`src/rtl/ddco_sweep_pkg.sv`:
```
// Shared types and elaboration helpers for the truth-table sweep stage.
// Holds the FSM state encoding, vector-count helper and parameter legality checks.
package ddco_sweep_pkg;

  typedef enum logic [1:0] {
    StIdle,
    StHold,
    StSample,
    StDone
  } sweep_state_e;

  localparam int unsigned SettleMin = 1;
  localparam int unsigned NInMin    = 1;
  localparam int unsigned NInMax    = 6;

  function automatic int unsigned nvec(input int unsigned n_in);
    return 32'd1 << n_in;
  endfunction

  function automatic bit settle_ok(input int unsigned settle);
    return settle >= SettleMin;
  endfunction

  function automatic bit n_in_ok(input int unsigned n_in);
    return (n_in >= NInMin) && (n_in <= NInMax);
  endfunction

endpackage

```
`src/rtl/sweep_settle_ctr.sv`:
```
// HOLD-phase cycle counter: counts up while enabled, flags the last settle cycle.
// Clear and reset both return the count to zero.
module sweep_settle_ctr #(
  parameter int unsigned SETTLE = 2
) (
  input  logic clk,
  input  logic rst,
  input  logic clr,
  input  logic en,
  output logic term
);

  localparam int unsigned CW = (SETTLE > 1) ? $clog2(SETTLE) : 1;
  localparam logic [CW-1:0] LastCnt = CW'(SETTLE - 1);

  logic [CW-1:0] cnt_q;

  always_ff @(posedge clk) begin
    if (rst || clr) begin
      cnt_q <= '0;
    end else if (en) begin
      cnt_q <= cnt_q + 1'b1;
    end
  end

  assign term = (cnt_q == LastCnt);

endmodule

```
`src/rtl/truth_table_sweeper.sv`:
```
// Drives every input vector to a small combinational unit, samples its output after a
// settle period, and compares the captured truth table with one latched at start.
module truth_table_sweeper
  import ddco_sweep_pkg::*;
#(
  parameter  int unsigned N_IN   = 3,
  parameter  int unsigned SETTLE = 2,
  localparam int unsigned NVEC   = nvec(N_IN)
) (
  input  logic            clk,
  input  logic            rst,
  input  logic            start,
  input  logic [NVEC-1:0] exp_table,
  output logic [N_IN-1:0] vec_out,
  input  logic            y_in,
  output logic            busy,
  output logic            done,
  output logic            pass,
  output logic [NVEC-1:0] table_out,
  output logic [N_IN-1:0] fail_idx,
  output logic [N_IN:0]   fail_cnt
);

  if (!settle_ok(SETTLE)) begin : g_settle_chk
    $error("SETTLE must be at least %0d", SettleMin);
  end
  if (!n_in_ok(N_IN)) begin : g_n_in_chk
    $error("N_IN must be within %0d..%0d", NInMin, NInMax);
  end

  localparam logic [N_IN-1:0] LastVec = '1;
  localparam logic [N_IN:0]   NvecCnt = (N_IN + 1)'(NVEC);

  sweep_state_e state_q, state_d;

  logic [N_IN-1:0] vec_q;
  logic [NVEC-1:0] exp_q;
  logic [NVEC-1:0] table_q;
  logic [N_IN-1:0] fail_idx_q;
  logic [N_IN:0]   fail_cnt_q;
  logic            pass_q;

  logic accept, sample, ctr_clr, ctr_en, ctr_term;
  logic last_vec, mismatch;

  assign last_vec = (vec_q == LastVec);
  assign mismatch = sample && (y_in != exp_q[vec_q]);

  sweep_settle_ctr #(
    .SETTLE(SETTLE)
  ) u_settle_ctr (
    .clk (clk),
    .rst (rst),
    .clr (ctr_clr),
    .en  (ctr_en),
    .term(ctr_term)
  );

  always_ff @(posedge clk) begin : p_state
    if (rst) begin
      state_q <= StIdle;
    end else begin
      state_q <= state_d;
    end
  end

  always_comb begin : p_next_state
    state_d = state_q;
    unique case (state_q)
      StIdle:   if (start) state_d = StHold;
      StHold:   if (ctr_term) state_d = StSample;
      StSample: state_d = last_vec ? StDone : StHold;
      StDone:   if (start) state_d = StHold;
      default:  state_d = StIdle;
    endcase
  end

  always_comb begin : p_outputs
    accept  = 1'b0;
    sample  = 1'b0;
    ctr_clr = 1'b0;
    ctr_en  = 1'b0;
    busy    = 1'b0;
    done    = 1'b0;
    unique case (state_q)
      StIdle: accept = start;
      StHold: begin
        busy   = 1'b1;
        ctr_en = !ctr_term;
      end
      StSample: begin
        busy    = 1'b1;
        sample  = 1'b1;
        ctr_clr = 1'b1;
      end
      StDone: begin
        done   = 1'b1;
        accept = start;
      end
      default: ;
    endcase
    if (accept) ctr_clr = 1'b1;
  end

  // Capture and compare; the terminal-vector check precedes the increment so vec never wraps.
  always_ff @(posedge clk) begin : p_datapath
    if (rst) begin
      vec_q      <= '0;
      exp_q      <= '0;
      table_q    <= '0;
      fail_idx_q <= '0;
      fail_cnt_q <= '0;
      pass_q     <= 1'b0;
    end else if (accept) begin
      vec_q      <= '0;
      exp_q      <= exp_table;
      table_q    <= '0;
      fail_idx_q <= '0;
      fail_cnt_q <= '0;
      pass_q     <= 1'b0;
    end else if (sample) begin
      table_q[vec_q] <= y_in;
      if (mismatch) begin
        fail_cnt_q <= fail_cnt_q + 1'b1;
        if (fail_cnt_q == '0) fail_idx_q <= vec_q;
      end
      if (last_vec) begin
        pass_q <= (fail_cnt_q == '0) && !mismatch;
      end else begin
        vec_q <= vec_q + 1'b1;
      end
    end
  end

  assign vec_out   = vec_q;
  assign pass      = pass_q;
  assign table_out = table_q;
  assign fail_idx  = fail_idx_q;
  assign fail_cnt  = fail_cnt_q;

  a_busy_done_excl: assert property (@(posedge clk) disable iff (rst) !(busy && done));
  a_cnt_bound:      assert property (@(posedge clk) disable iff (rst) fail_cnt_q <= NvecCnt);

endmodule

```
`config.mk`:
```
export PLATFORM = ihp-sg13g2
export DESIGN_NAME = truth_table_sweeper
export DESIGN_NICKNAME = d
export VERILOG_FILES = /design/src/rtl/ddco_sweep_pkg.sv /design/src/rtl/sweep_settle_ctr.sv /design/src/rtl/truth_table_sweeper.sv
export SDC_FILE = /design/constraint.sdc
export NUM_CORES = 1
export LEC_CHECK = 0
export BUFFER_PORTS_ARGS = -buffer_cell sg13g2_buf_1
export CAP_MARGIN = 10
export CORE_ASPECT_RATIO = 0.75
export CORE_MARGIN = 20
export CORE_UTILIZATION = 45
export DETAILED_ROUTE_END_ITERATION = 8
export PLACE_DENSITY = 0.68
export SLEW_MARGIN = 20
export SYNTH_ARGS = -nofsm -noshare
export SYNTH_HDL_FRONTEND = slang
export SYNTH_SLANG_ARGS = --single-unit
```
`constraint.sdc`:
```
create_clock -name clk -period 1.6 [get_ports clk]
set_input_delay 0.08 -clock clk [delete_from_list [all_inputs] [get_ports clk]]
set_output_delay 0.08 -clock clk [all_outputs]
set_load 0.02 [all_outputs]
```
; ---- Yosys cells after proc, flatten, opt, wreduce, memory -nomap -nowiden
; Cells that the tools add are included.
[word_totals]
reg_bits = 30
inputBits = 12
output_inout_bits = 21
elab_cells = 52
[op_classes]
add_sub_neg = 3
n_lt_le_gt_ge = 2
eq_ne = 7
n_mux = 15
bitwise_logic = 1
reduce_logical = 16
[op_table]
columns = operator, n
row1 = $bwmux W8, 1
row2 = $mux W1, 8
row3 = $reduce_and A2 Y1, 4
row4 = $mux W2, 3
row5 = $pmux W2 S3, 1
row6 = $reduce_or A2 Y1, 3
row7 = $add A4 B1 Y4 const B, 1
row8 = $eq A2 B2 Y1 const B, 2
row9 = $logic_not A4 Y1, 1
row10 = $lt A3 B4 Y1 const B, 1
row11 = $ne A2 B1 Y1 const B, 2
row12 = $add A3 B1 Y3 const B, 1
row13 = $bmux W1 S3, 1
row14 = $demux W1 S3, 1
row15 = $eq A3 B3 Y1 const B, 1
row16 = $ge A3 B1 Y1 const B, 1
row17 = $logic_and A1 B1 Y1, 3
row18 = $reduce_and A3 Y1, 1
row19 = $eq A2 B1 Y1 const B, 1
row20 = $logic_not A1 Y1, 2
row21 = $logic_not A2 Y1, 1
row22 = $add A1 B1 Y1 const B, 1
row23 = $logic_or A1 B1 Y1, 1
row24 = $ne A1 B1 Y1, 1
row25 = $not A1 Y1, 1

; ---- Longest topological paths before layout
; Gate-level depths: netlist of run 1.
[depth]
depth_word = 6
depth_mapped = 6
ltp_nobuf = 5

; ---- Modules after synthesis
; Synthesis of run 1 repeated with hierarchy kept, for this count alone.
[hier_totals]
hier_cells = 179
area_unflattened_um2 = 2935.7
[modules_own_cells]
columns = module, n_inst, cells_each, area_each_um2, seq_area_each_um2
row1 = truth_table_sweeper, 1, 175, 2848.6, 1420.7
row2 = sweep_settle_ctr, 1, 4, 87.1, 49.0

; ---- Worst setup path before layout of run 1
; No wires, ideal clock.
[synth_timing]
path_kind = flip-flop to flip-flop
start = register vec_q[0] (netlist: vec_out[0])
end = register fail_idx_q[2] (netlist: fail_idx[2])
setup_ns = 0.122
arrival_time_ns = 1.081
required_ns = 1.478
setup_slack_ns = 0.397
path_stages_with_launch = 6
path_buffers = 1
period_less_slack_ns = 1.203
path_cell_list = dfrbpq_1 -> buf_16 -> mux4_1 -> mux2_2 -> mux2_2 -> mux2_1
[synth_via]
elab_chain_cells = 5
[synth_lines]
columns = item, line
row1 = start: declaration, truth_table_sweeper.sv:36  ; logic [N_IN-1:0] vec_q;
row2 = start signal: assignment, truth_table_sweeper.sv:130  ; vec_q <= vec_q + 1'b1;
row3 = $bmux W1 S3, truth_table_sweeper.sv:47  ; assign mismatch = sample && (y_in != exp_q[vec_q]);
row4 = $mux W1 (not written as such), truth_table_sweeper.sv:47
row5 = $ne A1 B1 Y1, truth_table_sweeper.sv:47
row6 = $logic_and A1 B1 Y1, truth_table_sweeper.sv:47
row7 = $reduce_and A3 Y1 (no source line), --
row8 = end signal: assignment, truth_table_sweeper.sv:125  ; if (fail_cnt_q == '0) fail_idx_q <= vec_q;
row9 = end: declaration, truth_table_sweeper.sv:39  ; logic [N_IN-1:0] fail_idx_q;
; Every way passes these cells. The select of a mux whose other input is x is not followed.
; A chain may end at the register's enable or synchronous reset.

; ---- Worst setup path in the final report of run 1
[layout_timing]
start = register state_q[1]
end = register table_q[6] (netlist: table_out[6])
[layout_via]
elab_chain_cells = 4
elab_cells_between_ends = 7
classes_between = eq/ne: 2 / mux: 2 / reduce/logical: 3
[layout_lines]
columns = item, line
row1 = start: declaration, truth_table_sweeper.sv:34  ; sweep_state_e state_q, state_d;
row2 = start signal: assignment, truth_table_sweeper.sv:61  ; state_q <= StIdle;
row3 = start signal: assignment, truth_table_sweeper.sv:63  ; state_q <= state_d;
row4 = $eq A2 B2 Y1 or $logic_not A2 Y1 (tied branches), truth_table_sweeper.sv:85  ; unique case (state_q)
row5 = $reduce_or A2 Y1 (no source line), --
row6 = $mux W1, truth_table_sweeper.sv:85
row7 = $reduce_or A2 Y1 (no source line), --
row8 = end signal: indexed assignment, truth_table_sweeper.sv:122  ; table_q[vec_q] <= y_in;
row9 = end: declaration, truth_table_sweeper.sv:38  ; logic [NVEC-1:0] table_q;
; Parallel ways exist; a longest one is shown, timed or not.

==> flow_summary_export.csv, run 1 <==
group,metric,value,unit
logic_synthesis,synth_ff_type,"dfrbpq_1",
die,start_util,49.7,%
worst_setup_path,r2r_end,"table_out[6]",
clock_network,clk_path_buf_depth,2,
logic_synthesis,avgSynthCellArea,18.1,um^2
die,tap_cells,0,
clock_network,clockRootBuffer,"buf_4",
clock_network,clock-sinks,30,
sta,period_share,74.1,%
layout,insertedDiodeCount,0,
placed_design,dp_hpwl,4220,um
worst_setup_path,r2r_cells,5,
sta,skew,0.00438,ns
power,power,1.54,mW
die,die_area,14800,um^2
hold_path,hold_start,"exp_table[6]",
logic_synthesis,synth_seq_cells,30,
worst_setup_path,worstSetupEndpointType,"flip-flop",
power,static-leakage-power,169,nW
sta,setup_violations,0,
logic_synthesis,syn_area,2990,um^2
layout,layout_commonest_cell,"buf_1",
power,p_clk_share,24.9,%
status,status,"completed",
clock_network,clk_pin_slew_worst_paths,0.04,ns
layout,multiInputGateArea,1330,um^2
clock_network,numCtsBuffers,9,
worst_setup_path,arrival,1.29,ns
placed_design,portBuffers,32,
clock_network,cts_resized,0,
layout,syn_to_final_growth,17.1,%
worst_setup_path,r2r-start,"state_q[1]",
hold_path,hold_class,"input port to flip-flop",
clock_network,cts_tree,"done",
sta,drv_fanout,0,
sta,tightest_slew,0.213,ns
die,core_area,6010,um^2
power,powerDensity,439,nW/um^2
power,ir_drop,3.59,mV
die,io_pins,33,
worst_setup_path,worstPathRequired,1.70,ns
logic_synthesis,yosysWarnings,1,
power,switching_share,16.1,%
clock_network,cts_setup_buffers,0,
sta,max_freq,843,MHz
job,max_cap_viol_count,0,
logic_synthesis,synth_cell_types,28,
detailed_routing,first_iter_violations,96,
layout,fin_nets,252,
power,p_comb_share,6.8,%
detailed_routing,drc,0,
clock_network,htreeDepth,3,
grt,antenna_found_initial,0,
sta,slew_viol_final,0,
grt,grt_pass1_wl,8450,um
hold_path,worstHoldPathCells,3,
hold_path,whs_endpoint,"exp_q[6]",
die,fp.dieH,111,um
sta,setup_tns,0,ns
power,seq_power_share,68.3,%
detailed_routing,vias,1285,
placed_design,place_ws,0.422,ns
worst_setup_path,regToRegSetupSlack,0.41,ns
die,fp-row-count,17,
layout,final_cell_mix,"buf_1, dfrbpq_1, tiehi",
logic_synthesis,synth_area_leader_cell,"dfrbpq_1",
logic_synthesis,synth_area_leaders,"dfrbpq_1, mux2_1, and2_1",
sta,fin_ws,0.414,ns
grt,grt_pass1_vias,1350,
die,die_x,134,um
layout,fin_util,58.3,%
layout,layout-drive-gt1-share,7.50,%
detailed_routing,vias_per_cell,5.35,
clock_network,clock_latency,0.22,ns
worst_setup_path,path_max_fanout,8,
layout,final_cells,240,
sta,fin_crit,1.19,ns
sta,rsz0062_at_grt,"false",
layout,fill_cells,334,
power,p_sw,247,uW
logic_synthesis,syn-instance-count,165,
detailed_routing,dr.pass1.iters,4,
sta,slew_headroom,91.5,%
grt,grt_usage,5.32,%
worst_setup_path,crit_path_start_kind,"flip-flop",
logic_synthesis,yosysSeqAreaShare,49.1,%
logic_synthesis,synth_top_cell_area_share,49.1,%
layout,regArea,1470,um^2
detailed_routing,routed_wl,5220,um
detailed_routing,antenna_left,0,
detailed_routing,wire_per_inst,21.8,um
worst_setup_path,crit_type,"flip-flop to flip-flop",
placed_design,dp.cells,229,
grt,grt_remaining_overflow,0,
sta,hold_violations,0,
placed_design,place.gp.congestion,0.492,
power,p_int,1.29,mW
grt,grt_max_degree,9,
clock_network,cts_hold_buf,0,
## power groups by stage
stage	Clock, mW	Sequential (mW)	Combinational, mW
floorplan	0	1.06	0.0859
global placement	0	1.06	0.0990
detailed placement	0	1.06	0.103
CTS	0.396	1.05	0.103
global route	0.434	1.05	0.116
finish	0.382	1.05	0.105
## registers in the layout, summed over array words and instances, names as in the netlist
register           count
vec_out                3
pass                   1
fail_cnt               4
u_settle_ctr.term      1
table_out              8
fail_idx               3
exp_q                  8
state_q                2
## layout make-up
class                   instances  share of cell area [%]
tie cells                      30                    6.21
clock buffers                   9                    3.73
multi-input cells             120                    38.0
repair buffers                 43                    8.91
flip-flops and latches         30                    41.9
clock inverters                 2                   0.311
inverters                       6                   0.932
## per-stage QoR
step / hold slack [ns] / area, um^2
global placement: 0.246 / 3360
floorplan: 0.186 / 3200
detailed placement: 0.251 / 3360
CTS: 0.0119 / 3500
finish: 0.0217 / 3500
global route: 0.00889 / 3500
## worst max-delay path by stage
stage / start / endpoint / slack, ns / depth (start not counted)
floorplan: vec_out[0] / fail_idx[2] / 0.40 / 5
detailed placement: state_q[1] / table_out[2] / 0.42 / 5
global route: state_q[1] / table_out[4] / 0.31 / 5
CTS: state_q[1] / table_out[6] / 0.40 / 5
finish: state_q[1] / table_out[6] / 0.41 / 5
global placement: vec_out[0] / fail_idx[2] / 0.45 / 4
## cell usage after synthesis (2+ instances only)
| library cell | instances |
|---|---|
| a21oi_1 | 14 |
| and2_1 | 19 |
| buf_1 | 3 |
| buf_8 | 3 |
| dfrbpq_1 | 30 |
| inv_1 | 6 |
| mux2_1 | 14 |
| mux2_2 | 6 |
| mux4_1 | 2 |
| nand2_1 | 21 |
| nand2b_1 | 4 |
| nand3_1 | 2 |
| nand3b_1 | 2 |
| nor2_1 | 6 |
| nor2b_1 | 5 |
| nor3_1 | 12 |
| o21ai_1 | 4 |
| or2_1 | 2 |
## metal layers
layer   wire (um)  vias up  track usage [%]
Metal5          0        -                0
Metal4         35        0                0
Metal3       2420       16             8.83
Metal2       2770      565             12.9
Metal1          -      704                -
## cells by family (layout without fill, tap and decap cells)
kind of cell,Yosys count,count (layout),share of synthesized area (%)
muxes,22,22,15.0
and+or+nand+nor,78,78,23.0
DFF,30,30,49.1
AOI/OAI and AO/OA,19,19,5.94
buffers and inverters,14,60,6.19
xor gates and xnor gates,1,1,0.485
other,1,30,0.243
## worst max-delay path: stages (launching register included)
cell      delay (ns)
dfrbpq_1        0.25
xnor2_1         0.13
a21oi_1         0.21
buf_1           0.19
buf_1           0.17
and2_1          0.11
No activity file was read; power rests on OpenSTA's default activity.
==> inputs of run 2 (changes only) <==
Settings changed: PLACE_DENSITY 0.68 to 0.7.
Clock period 1.6 ns to 1 ns, I/O delays scaled along.
==> run 2 against run 1 <==
  * The flow now finishes with violations (setup timing)
  * Core utilization is 6.1 points higher
  * Die area stayed put
  * Register-to-register slack worse by 0.52 ns
  * Via count is 6.2% higher
  * Largest cell class unchanged
  * Highest routed layer unchanged
==> flow_summary_export.csv, run 2 (synthesized netlist as in run 1, its figures left out) <==
group,metric,value,unit
clock_network,htreeDepth,3,
sta,fin_ws,-0.106,ns
layout,layout-drive-gt1-share,13.6,%
clock_network,cts_tree,"done",
sta,tightest_slew,0.212,ns
grt,grt_remaining_overflow,0,
clock_network,clock-sinks,30,
grt,grt_max_degree,9,
sta,hold_violations,0,
sta,drv_fanout,0,
die,die_area,14800,um^2
power,p_comb_share,7.8,%
layout,final_area,3870,um^2
layout,fin_nets,280,
sta,setup_violations,8,
detailed_routing,vias_per_cell,5.00,
power,p_int,2.15,mW
layout,final_cell_mix,"buf_1, tiehi, dfrbpq_1",
detailed_routing,routed_wl,5440,um
power,static-leakage-power,151,nW
die,tap_cells,0,
detailed_routing,first_iter_violations,103,
power,powerDensity,666,nW/um^2
die,fp-row-count,17,
placed_design,portBuffers,32,
layout,fill_cells,322,
hold_path,hold_start,"exp_table[6]",
power,p_sw,428,uW
worst_setup_path,arrival,1.21,ns
detailed_routing,antenna_left,0,
power,ir_drop,3.82,mV
sta,rsz0062_at_grt,"true",
grt,antenna_found_initial,0,
worst_setup_path,r2r-start,"vec_out[0]",
die,start_util,49.7,%
sta,slew_viol_final,0,
worst_setup_path,crit_type,"flip-flop to flip-flop",
placed_design,place_area,3530,um^2
worst_setup_path,crit_start,"vec_out[0]",
placed_design,place_ws,-0.104,ns
hold_path,hold_class,"input port to flip-flop",
clock_network,clockRootBuffer,"buf_4",
detailed_routing,drc,0,
die,die_x,134,um
sta,max_freq,904,MHz
detailed_routing,dr.pass1.iters,4,
power,seq_power_share,65.2,%
status,status,"complete, but fails checks",
placed_design,dp_hpwl,4230,um
clock_network,clock_latency,0.22,ns
job,max_cap_viol_count,0,
sta,slew_headroom,91.5,%
worst_setup_path,path_max_fanout,5,
detailed_routing,wire_per_inst,19.9,um
worst_setup_path,worstPathRequired,1.11,ns
die,fp.dieH,111,um
die,core_area,6010,um^2
sta,setup_tns,-0.656,ns
clock_network,numCtsBuffers,9,
worst_setup_path,crit_path_start_kind,"flip-flop",
clock_network,clk_path_buf_depth,2,
clock_network,clk_pin_slew_worst_paths,0.04,ns
sta,skew,0.00724,ns
status,violations,"setup timing",
grt,grt_usage,5.44,%
layout,layout_commonest_cell,"buf_1",
sta,period_share,111,%
layout,insertedDiodeCount,0,
worst_setup_path,worstSetupEndpointType,"flip-flop",
die,io_pins,33,
layout,syn_to_final_growth,29.3,%
placed_design,place.gp.congestion,0.492,
sta,fin_crit,1.11,ns
power,switching_share,16.6,%
power,p_clk_share,26.9,%
detailed_routing,vias,1365,
grt,grt_pass1_wl,8830,um
grt,grt_pass1_vias,1478,
## run 2: metrics by stage
stage / instances / hold slack, ns / total power, mW / utilization (%)
after floorplan: 194 / 0.156 / 1.83 / -
final: 273 / 0.0140 / 2.58 / 64.3
after global placement: 250 / 0.217 / 1.87 / 58.7
after detailed placement: 250 / 0.224 / 1.88 / 58.7
after global routing: 273 / 0.0137 / 2.68 / 64.3
after CTS: 272 / 0.00708 / 2.58 / 63.6
## run 2: repair_timing
item                       4_1_cts  5_1_grt
hold buffers                     6        0
setup endpoints to repair       11       25
resized for setup                3       11
setup buffers                    0        1
pin swaps                        0        3
hold endpoints to repair         6        0
## run 2: per-layer routing
layer	GRT usage, %	wire (um)	vias to the layer above
Metal5	0	0	-
Metal4	0	107	0
Metal3	9.41	2640	20
Metal2	12.7	2700	582
Metal1	-	-	763
## run 2: final timing paths
path | endpoint | slack, ns | cells past startpoint
max reg2reg | fail_idx[1] | -0.11 | 4
max | fail_idx[1] | -0.11 | 4
min | exp_q[6] | 0.01 | 3
min reg2reg | pass | 0.30 | 2
## run 2: power by group through the flow
stage,sequential (mW),clock [mW],combinational (mW)
2_1_floorplan,1.69,0,0.137
3_3_place_gp,1.70,0,0.177
3_5_place_dp,1.70,0,0.180
4_1_cts,1.68,0.710,0.195
5_1_grt,1.68,0.768,0.227
6_report,1.68,0.694,0.202
## run 2: worst max-delay path, stage by stage (launching register included)
cell and delay (ns):
dfrbpq_2 0.21, mux4_1 0.23, mux2_2 0.21, mux2_2 0.19, mux2_1 0.16
## run 2: layout make-up
| class | count | area [um^2] | area share, % |
|---|---|---|---|
| clock buffer | 14 | 167 | 4.32 |
| sequential | 30 | 1480 | 38.2 |
| tie | 30 | 218 | 5.63 |
| clock inverter | 2 | 10.9 | 0.281 |
| inverter | 6 | 32.7 | 0.844 |
| multi-input combinational | 120 | 1360 | 35.0 |
| timing repair buffer | 71 | 608 | 15.7 |
==> inputs of run 3 (changes only) <==
Settings changed: HOLD_SLACK_MARGIN from default to 0.12.
==> run 3 against run 2 <==
  * The flow still finishes with violations (setup timing)
  * Total power is 0.52% higher
  * Clock power hardly changed
  * Clock-buffer cell count stayed put
  * Worst setup slack better by 0.0010 ns
  * Critical endpoint unchanged
  * Largest power group unchanged
==> flow_summary_export.csv, run 3 (synthesized netlist as in run 1, its figures left out) <==
group,metric,value,unit
status,status,"complete, but fails checks",
status,violations,"setup timing",
sta,tightest_slew,0.210,ns
worst_setup_path,crit_path_start_kind,"flip-flop",
layout,layout_commonest_cell,"buf_1",
sta,setup_tns,-0.650,ns
sta,rsz0062_at_grt,"true",
die,start_util,49.7,%
die,die_area,14800,um^2
grt,grt_usage,5.55,%
detailed_routing,vias,1394,
worst_setup_path,worstSetupEndpointType,"flip-flop",
detailed_routing,antenna_left,0,
layout,final_cells,277,
clock_network,cts_tree,"done",
clock_network,clock_latency,0.22,ns
power,static-leakage-power,149,nW
clock_network,clk_pin_slew_worst_paths,0.04,ns
sta,setup_violations,8,
layout,syn_to_final_growth,31.5,%
layout,final_cell_mix,"buf_1, tiehi, dfrbpq_1",
die,tap_cells,0,
worst_setup_path,worstPathRequired,1.11,ns
clock_network,clock-sinks,30,
placed_design,place.gp.congestion,0.492,
grt,grt_pass1_wl,8980,um
die,fp.dieH,111,um
power,power,2.59,mW
worst_setup_path,arrival,1.21,ns
sta,skew,0.00658,ns
placed_design,dp_hpwl,4230,um
layout,fin_util,65.4,%
clock_network,htreeDepth,3,
detailed_routing,vias_per_cell,5.03,
sta,fin_ws,-0.105,ns
sta,period_share,111,%
sta,fin_crit,1.11,ns
die,die_x,134,um
grt,grt_max_degree,9,
detailed_routing,routed_wl,5580,um
grt,grt_remaining_overflow,0,
detailed_routing,first_iter_violations,114,
layout,fin_nets,284,
worst_setup_path,crit_type,"flip-flop to flip-flop",
placed_design,dp.cells,250,
power,powerDensity,659,nW/um^2
sta,slew_headroom,91.6,%
clock_network,numCtsBuffers,9,
sta,hold_violations,0,
clock_network,clk_path_buf_depth,2,
layout,layout-drive-gt1-share,13.4,%
detailed_routing,wire_per_inst,20.1,um
layout,insertedDiodeCount,0,
detailed_routing,drc,0,
layout,multiInputGateArea,1360,um^2
worst_setup_path,path_max_fanout,5,
job,max_cap_viol_count,0,
clock_network,clockRootBuffer,"buf_4",
sta,max_freq,905,MHz
layout,regArea,1480,um^2
sta,slew_viol_final,0,
detailed_routing,dr.pass1.iters,6,
grt,antenna_found_initial,0,
layout,fill_cells,314,
placed_design,portBuffers,32,
grt,grt_pass1_vias,1490,
die,core_area,6010,um^2
sta,drv_fanout,0,
power,ir_drop,3.78,mV
die,fp-row-count,17,
die,io_pins,33,
hold_path,hold_class,"input port to flip-flop",
==> run 3: cell type report <==
type | count | area share, %
Sequential cell | 30 | 37.5
Multi-Input combinational cell | 120 | 34.5
Timing Repair Buffer | 75 | 17.1
Tie cell | 30 | 5.54
Clock buffer | 14 | 4.24
Inverter | 6 | 0.830
Clock inverter | 2 | 0.277
==> run 3: stage by stage <==
step / instance area [um^2] / hold WS, ns / setup slack [ns]
finish: 3930 / 0.275 / -0.105
global route: 3930 / 0.309 / -0.139
CTS: 3890 / 0.275 / -0.114
detailed placement: 3530 / 0.224 / -0.104
global placement: 3530 / 0.217 / -0.0930
floorplan: 3200 / 0.156 / -0.141
==> run 3: path summary, 6_finish.rpt <==
path,startpoint,endpoint,slack (ns),cells past startpoint
worst max-delay path,vec_out[0],fail_idx[1],-0.11,4
worst min-delay path,y_in,pass,0.28,5
worst max register to register,vec_out[0],fail_idx[1],-0.11,4
worst min register to register,pass,pass,0.31,2
==> run 3: per-layer routing <==
metal / up-vias / routed length (um) / GRT usage, %
Metal3: 20 / 2640 / 9.34
Metal2: 603 / 2850 / 13.3
Metal5: - / 0 / 0
Metal1: 771 / - / -
Metal4: 0 / 84 / 0
==> run 3: report_power, final <==
part	switching, mW	internal (mW)	total (mW)
clock	0.306	0.390	0.696
sequential	0.0158	1.67	1.68
combinational	0.112	0.102	0.213
total	0.433	2.16	2.59
==> run 3: timing repair <==
item	in CTS	in global routing
gates resized for setup	3	11
endpoints found under the hold margin	10	0
endpoints found under the setup margin	11	25
cloned	0	0
pin swaps	0	3
setup buffers	0	1
hold buffers	10	0
==> run 3: worst max-delay path, stage by stage, from the launching register on <==
cell and delay, ns:
dfrbpq_2 0.21, mux4_1 0.23, mux2_2 0.20, mux2_2 0.19
mux2_1 0.16
